<file path="config.mk">
export PLATFORM = asap7
export DESIGN_NAME = dataload_sequencer
export DESIGN_NICKNAME = d
export VERILOG_FILES = /design/src/rtl/dataload_pkg.sv /design/src/rtl/dl_counter.sv /design/src/rtl/dataload_sequencer.sv
export SDC_FILE = /design/constraint.sdc
export NUM_CORES = 1
export LEC_CHECK = 0
export ABC_CLOCK_PERIOD_IN_PS = 345
export BUFFER_PORTS_ARGS = -buffer_cell BUFx2_ASAP7_75t_R
export CORE_UTILIZATION = 40
export CORNER = TC
export CTS_CLUSTER_SIZE = 30
export DETAILED_ROUTE_END_ITERATION = 6
export PLACE_DENSITY_LB_ADDON = 0.3
export SYNTH_ARGS = -nofsm -noshare
export SYNTH_HDL_FRONTEND = slang
export SYNTH_SLANG_ARGS = --single-unit
</file>
<file path="constraint.sdc">
# times in ps, capacitances in fF
create_clock -name clk -period 345 [get_ports clk]
set_clock_uncertainty 15 [all_clocks]
set_input_delay 17.25 -clock clk [delete_from_list [all_inputs] [get_ports clk]]
set_output_delay 17.25 -clock clk [all_outputs]
set_load 10 [all_outputs]
</file>
<file path="src/rtl/dataload_pkg.sv">
// Shared types and default geometry for the data-load sequencer.
package dataload_pkg;

    localparam int unsigned DEFAULT_BEATS   = 8;
    localparam int unsigned DEFAULT_IN_ROWS = 16;
    localparam int unsigned DEFAULT_W_ROWS  = 2;

    typedef enum logic [1:0] {
        StIdle,
        StLoad,
        StDone
    } state_e;

    typedef enum logic {
        LD_WEIGHT = 1'b0,
        LD_INPUT  = 1'b1
    } load_type_e;

endpackage

</file>
<file path="src/rtl/dl_counter.sv">
// Modulo counter with synchronous clear, parallel load and a same-cycle wrap flag.
module dl_counter #(
    parameter int unsigned WIDTH  = 3,
    parameter int unsigned MODULO = 8
) (
    input  logic             clk,
    input  logic             rst_n,
    input  logic             clr,
    input  logic             load,
    input  logic [WIDTH-1:0] load_val,
    input  logic             en,
    output logic [WIDTH-1:0] count,
    output logic             wrap
);

    localparam logic [WIDTH-1:0] MAX = WIDTH'(MODULO - 1);

    // Flags the increment that takes the counter from MAX back to 0.
    assign wrap = en & (count == MAX);

    always_ff @(posedge clk or negedge rst_n) begin
        if (!rst_n) begin
            count <= '0;
        end else if (clr) begin
            count <= '0;
        end else if (load) begin
            count <= load_val;
        end else if (en) begin
            count <= wrap ? '0 : count + WIDTH'(1);
        end
    end

endmodule

</file>
<file path="src/rtl/dataload_sequencer.sv">
// Streams source beats into the weight or input buffer bank and reports load completion.
module dataload_sequencer
    import dataload_pkg::*;
#(
    parameter int unsigned DATA_W  = 32,
    parameter int unsigned BEATS   = DEFAULT_BEATS,
    parameter int unsigned IN_ROWS = DEFAULT_IN_ROWS,
    parameter int unsigned W_ROWS  = DEFAULT_W_ROWS
) (
    input  logic                       clk,
    input  logic                       rst_n,
    input  logic                       start_i,
    input  logic                       load_type_i,
    input  logic                       clear_i,
    input  logic                       src_valid_i,
    input  logic [DATA_W-1:0]          src_data_i,
    output logic                       src_ready_o,
    output logic                       buf_we_o,
    output logic                       buf_sel_o,
    output logic [$clog2(IN_ROWS)-1:0] buf_row_o,
    output logic [$clog2(BEATS)-1:0]   buf_beat_o,
    output logic [DATA_W-1:0]          buf_data_o,
    output logic                       weight_valid_o,
    output logic                       input_valid_o,
    output logic [$clog2(IN_ROWS)-1:0] input_load_num_o,
    output logic                       last_row_o,
    output logic                       busy_o
);

    localparam int unsigned BEAT_W = $clog2(BEATS);
    localparam int unsigned ROW_W  = $clog2(IN_ROWS);
    localparam logic [ROW_W-1:0] LAST_W_ROW = ROW_W'(W_ROWS - 1);

    state_e     state_q;
    load_type_e type_q;
    load_type_e req_type;

    logic             in_load;
    logic             transfer;
    logic             start_acc;
    logic             last_xfer;
    logic [BEAT_W-1:0] beat_q;
    logic [ROW_W-1:0]  row_q;
    logic [ROW_W-1:0]  num_q;
    logic [ROW_W-1:0]  row_start;
    logic              beat_wrap;
    logic              row_wrap_unused;
    logic              num_wrap;

    assign req_type  = load_type_e'(load_type_i);
    assign in_load   = (state_q == StLoad);
    assign transfer  = src_valid_i & in_load;
    assign start_acc = (state_q == StIdle) & start_i & ~clear_i;

    // Weight loads span W_ROWS rows from row 0; an input load is exactly one row.
    assign last_xfer = transfer & beat_wrap & ((type_q == LD_INPUT) | (row_q == LAST_W_ROW));
    assign row_start = (req_type == LD_INPUT) ? num_q : '0;

    assign src_ready_o      = in_load;
    assign buf_we_o         = transfer;
    assign buf_sel_o        = type_q;
    assign buf_row_o        = row_q;
    assign buf_beat_o       = beat_q;
    assign buf_data_o       = src_data_i;
    assign input_load_num_o = num_q;

    dl_counter #(
        .WIDTH  (BEAT_W),
        .MODULO (BEATS)
    ) u_beat_cnt (
        .clk      (clk),
        .rst_n    (rst_n),
        .clr      (clear_i | start_acc),
        .load     (1'b0),
        .load_val ('0),
        .en       (transfer),
        .count    (beat_q),
        .wrap     (beat_wrap)
    );

    dl_counter #(
        .WIDTH  (ROW_W),
        .MODULO (IN_ROWS)
    ) u_row_cnt (
        .clk      (clk),
        .rst_n    (rst_n),
        .clr      (clear_i),
        .load     (start_acc),
        .load_val (row_start),
        .en       (transfer & beat_wrap),
        .count    (row_q),
        .wrap     (row_wrap_unused)
    );

    dl_counter #(
        .WIDTH  (ROW_W),
        .MODULO (IN_ROWS)
    ) u_num_cnt (
        .clk      (clk),
        .rst_n    (rst_n),
        .clr      (clear_i),
        .load     (1'b0),
        .load_val ('0),
        .en       (last_xfer & (type_q == LD_INPUT)),
        .count    (num_q),
        .wrap     (num_wrap)
    );

    always_ff @(posedge clk or negedge rst_n) begin
        if (!rst_n) begin
            state_q        <= StIdle;
            type_q         <= LD_WEIGHT;
            weight_valid_o <= 1'b0;
            input_valid_o  <= 1'b0;
            last_row_o     <= 1'b0;
            busy_o         <= 1'b0;
        end else begin
            weight_valid_o <= 1'b0;
            input_valid_o  <= 1'b0;
            last_row_o     <= 1'b0;
            if (clear_i) begin
                state_q <= StIdle;
                busy_o  <= 1'b0;
            end else begin
                unique case (state_q)
                    StIdle: begin
                        if (start_i) begin
                            state_q <= StLoad;
                            type_q  <= req_type;
                            busy_o  <= 1'b1;
                        end
                    end
                    StLoad: begin
                        if (last_xfer) begin
                            state_q        <= StDone;
                            weight_valid_o <= (type_q == LD_WEIGHT);
                            input_valid_o  <= (type_q == LD_INPUT);
                            last_row_o     <= (type_q == LD_INPUT) & num_wrap;
                        end
                    end
                    StDone: begin
                        state_q <= StIdle;
                        busy_o  <= 1'b0;
                    end
                    default: begin
                        state_q <= StIdle;
                        busy_o  <= 1'b0;
                    end
                endcase
            end
        end
    end

endmodule

</file>
==> impl_metrics.json <==
{
  "p_int_uw": 68.2,
  "sw_frac_of_total_pct": 38.8,
  "root_buffer": "BUFx2",
  "post-synth-top-area-fraction_pct": 42.0,
  "filler_cell_count": 219,
  "syn_avg_cell_area_sq_um": 0.122,
  "wl_um": 315,
  "yosys-top-cells-count": "35 x BUFx2, 23 x INVx1, 18 x DFFASRHQNx1, 8 x AND3x1",
  "seqPwrFrac_pct": 37.8,
  "end_kind": "register",
  "h-tree-depth": 1,
  "clock_sinks": 18,
  "layout.nets": 191,
  "fmax_mhz": 3260,
  "worst_pin_slew_ps": 89.3,
  "cts_setup_buffers": 0,
  "diodes": 0,
  "slew_violations": 0,
  "grt.total_usage_pct": 5.73,
  "die_area_sq_um": 70.1,
  "slowest_stage": "DFFASRHQNx1",
  "synthCells": 133,
  "grt_pass1_vias": 1033,
  "num_vias": 1134,
  "dr.pass1.iters": 2,
  "cpPeakStageDelay_ps": 80,
  "synth_seq_cells": 18,
  "path_max_fanout": 6,
  "place_congestion": 0.496,
  "gr-total-overflow": 0,
  "hold_path_class": "in2reg",
  "netlist_area_sq_um": 16.3,
  "rsz0062_at_grt": "no",
  "drc": 0,
  "power_frac_comb_pct": 28.2,
  "hold_viol_final": 0,
  "die_y_um": 8.38,
  "yosysWarnings": 1,
  "cts_buffers": 3,
  "multi_input_area_sq_um": 5.77,
  "post-route-min-period_ps": 307,
  "viasPerCell": 5.73,
  "grt_pass1_wl_um": 503,
  "clk_pin_slew_ps": 31,
  "dp_hpwl_um": 248,
  "clockBufferDepth": 2,
  "ant_nets": 0,
  "cpMostUsedCell": "OR5x1",
  "setup_viol_count_final": 0,
  "regArea_sq_um": 6.82,
  "postLayoutCellArea_sq_um": 18.6,
  "area_delta_synth_final_pct": 14.4,
  "synth_async_sr_flop_share_pct": 100,
  "ys_top_cells_by_area": "DFFASRHQNx1 42%, BUFx2 16%, INVx1 6.2%",
  "initial_core_util_pct": 41.4,
  "drive_above_1_share_pct": 37.5,
  "fin_ws_ps": 38.5,
  "grt_max_degree": 19,
  "outcome": "complete, no violations",
  "io_buffers": 23,
  "yosysMostFrequentCell": "BUFx2",
  "synth_cell_types": 23,
  "pwr-share-clk_pct": 34.0,
  "core_sq_um": 39.2,
  "power_density_mw_per_mm2": 5990,
  "cap_violations": 0,
  "cts_tree": "done",
  "fp.dieW_um": 8.38,
  "worstSetupPathType": "reg2reg",
  "leakage_uw": 0.0134,
  "switchingPower_uw": 43.2,
  "critical_path.top_delay_family": "simple AND/OR/NAND/NOR gates",
  "worst-path-buf-inv": 2,
  "path_cells": "INVx1 -> OR5x1 -> OR5x1 -> OR5x1 -> INVx2",
  "io-pin-count": 88,
  "yosysSeqAreaShare_pct": 42.0,
  "drt_iter0_markers": 29,
  "ir_drop_uv": 1550,
  "setup_tns_ps": 0,
  "clk_latency_ps": 45,
  "crit_required_ps": 360,
  "synth_top_cell_by_area": "DFFASRHQNx1",
  "fin_hold_ws_ps": 2.23,
  "row_count": 23,
  "relSlewSlack_pct": 72.1,
  "synth-main-ff-cell": "DFFASRHQNx1",
  "critical_path.startpoint_type": "register",
  "dpl_cell_area_sq_um": 17.6,
  "crit_arrival_ps": 321,
  "pre_cts_ws_ps": 47.7,
  "routedWlPerCell_um": 1.59,
  "post-route-period-util_pct": 88.8
}
==> power by group through the flow <==
stage | combinational [uW] | sequential [uW] | clock [uW]
3_5_place_dp | 29.9 | 43.5 | 0
4_1_cts | 31.6 | 42.2 | 38.4
5_1_grt | 32.8 | 42.4 | 40.2
6_report | 31.5 | 42.1 | 37.9
2_1_floorplan | 51.3 | 42.9 | 0
3_3_place_gp | 29.7 | 43.5 | 0
==> worst min-delay path, cell delays in order <==
cell     delay [ps]
BUFx2            13
BUFx2            23
OR4x1            19
OAI21x1           9
==> layout make-up <==
type	count	share of cell area, %
Multi-Input combinational cell	55	31.0
Clock buffer	4	2.12
Tie cell	18	4.23
Sequential cell	18	36.7
Tap cell	46	7.21
Timing Repair Buffer	33	13.0
Inverter	24	5.72
==> per-stage QoR <==
step	total power, uW	instances	util (%)
floorplan	94.2	150	-
global placement	73.2	185	44.7
detailed placement	73.4	185	44.7
CTS	112	198	47.4
global route	115	198	47.4
finish	111	198	47.4
==> layer usage <==
metal	part of all wire, %	global-route usage (%)	wire length (um)
M3	40	9.65	127
M2	34	12.1	107
M5	9.5	3.24	30
M6	0.95	0.758	3
M7	0	0	0
M4	14	3.21	45
==> cell usage in the layout, fill, tap and decap left out <==
| cell | instances |
|---|---|
| BUFx3 | 1 |
| AOI21x1 | 2 |
| AND3x1 | 8 |
| AND4x1 | 1 |
| INVx1 | 23 |
| OAI21x1 | 5 |
| OR4x1 | 1 |
| NOR2x1 | 3 |
| OAI22x1 | 1 |
| BUFx2 | 35 |
| XNOR2x2 | 5 |
| OR5x1 | 3 |
| NAND2x1 | 2 |
| OR3x1 | 6 |
| AND2x2 | 6 |
| XOR2x2 | 1 |
| AO32x1 | 1 |
| BUFx8 | 1 |
| TIEHIx1 | 18 |
| AO21x1 | 3 |
| DFFASRHQNx1 | 18 |
| INVx2 | 1 |
| OR2x2 | 1 |
| OA21x2 | 4 |
| OA211x2 | 2 |
==> repair_timing <==
item,4_1_cts,5_1_grt
hold buffers,9,0
hold endpoints to repair,26,0
resized for setup,0,0
==> sequential cells by signal, summed over array words and instances (netlist names) <==
signal	count
u_beat_cnt.count	3
u_row_cnt.count	4
busy_o	1
last_row_o	1
u_num_cnt.count	4
state_q	2
input_valid_o	1
buf_sel_o	1
weight_valid_o	1
==> logic make-up (layout without fill, tap and decap cells) <==
group / Yosys count / in the layout / share of synthesized area [%]
other cells: 1 / 18 / 0.269
simple gates: 31 / 31 / 17.4
compound gates: 18 / 18 / 12.2
xor+xnor: 6 / 6 / 5.92
flops: 18 / 18 / 42.0
buf+inv: 59 / 61 / 22.2
==> path summary, 6_finish.rpt <==
check / slack [ps] / start / endpoint / cells after the start
hold / removal: 2 / clear_i / u_row_cnt.count[1]$_DFFE_PN0P_ / 4
hold reg to reg: 53 / buf_sel_o$_DFFE_PN0P_ / buf_sel_o$_DFFE_PN0P_ / 1
setup / recovery: 38 / state_q[1]$_DFFE_PN0P_ / last_row_o$_DFF_PN0_ / 5
setup reg to reg: 38 / state_q[1]$_DFFE_PN0P_ / last_row_o$_DFF_PN0_ / 5
max in group asynchronous: 284 / rst_n / u_row_cnt.count[1]$_DFFE_PN0P_ / 4
min in group asynchronous: 8 / rst_n / u_beat_cnt.count[0]$_DFFE_PN0P_ / 4
Power figures use the tool's default switching activity.
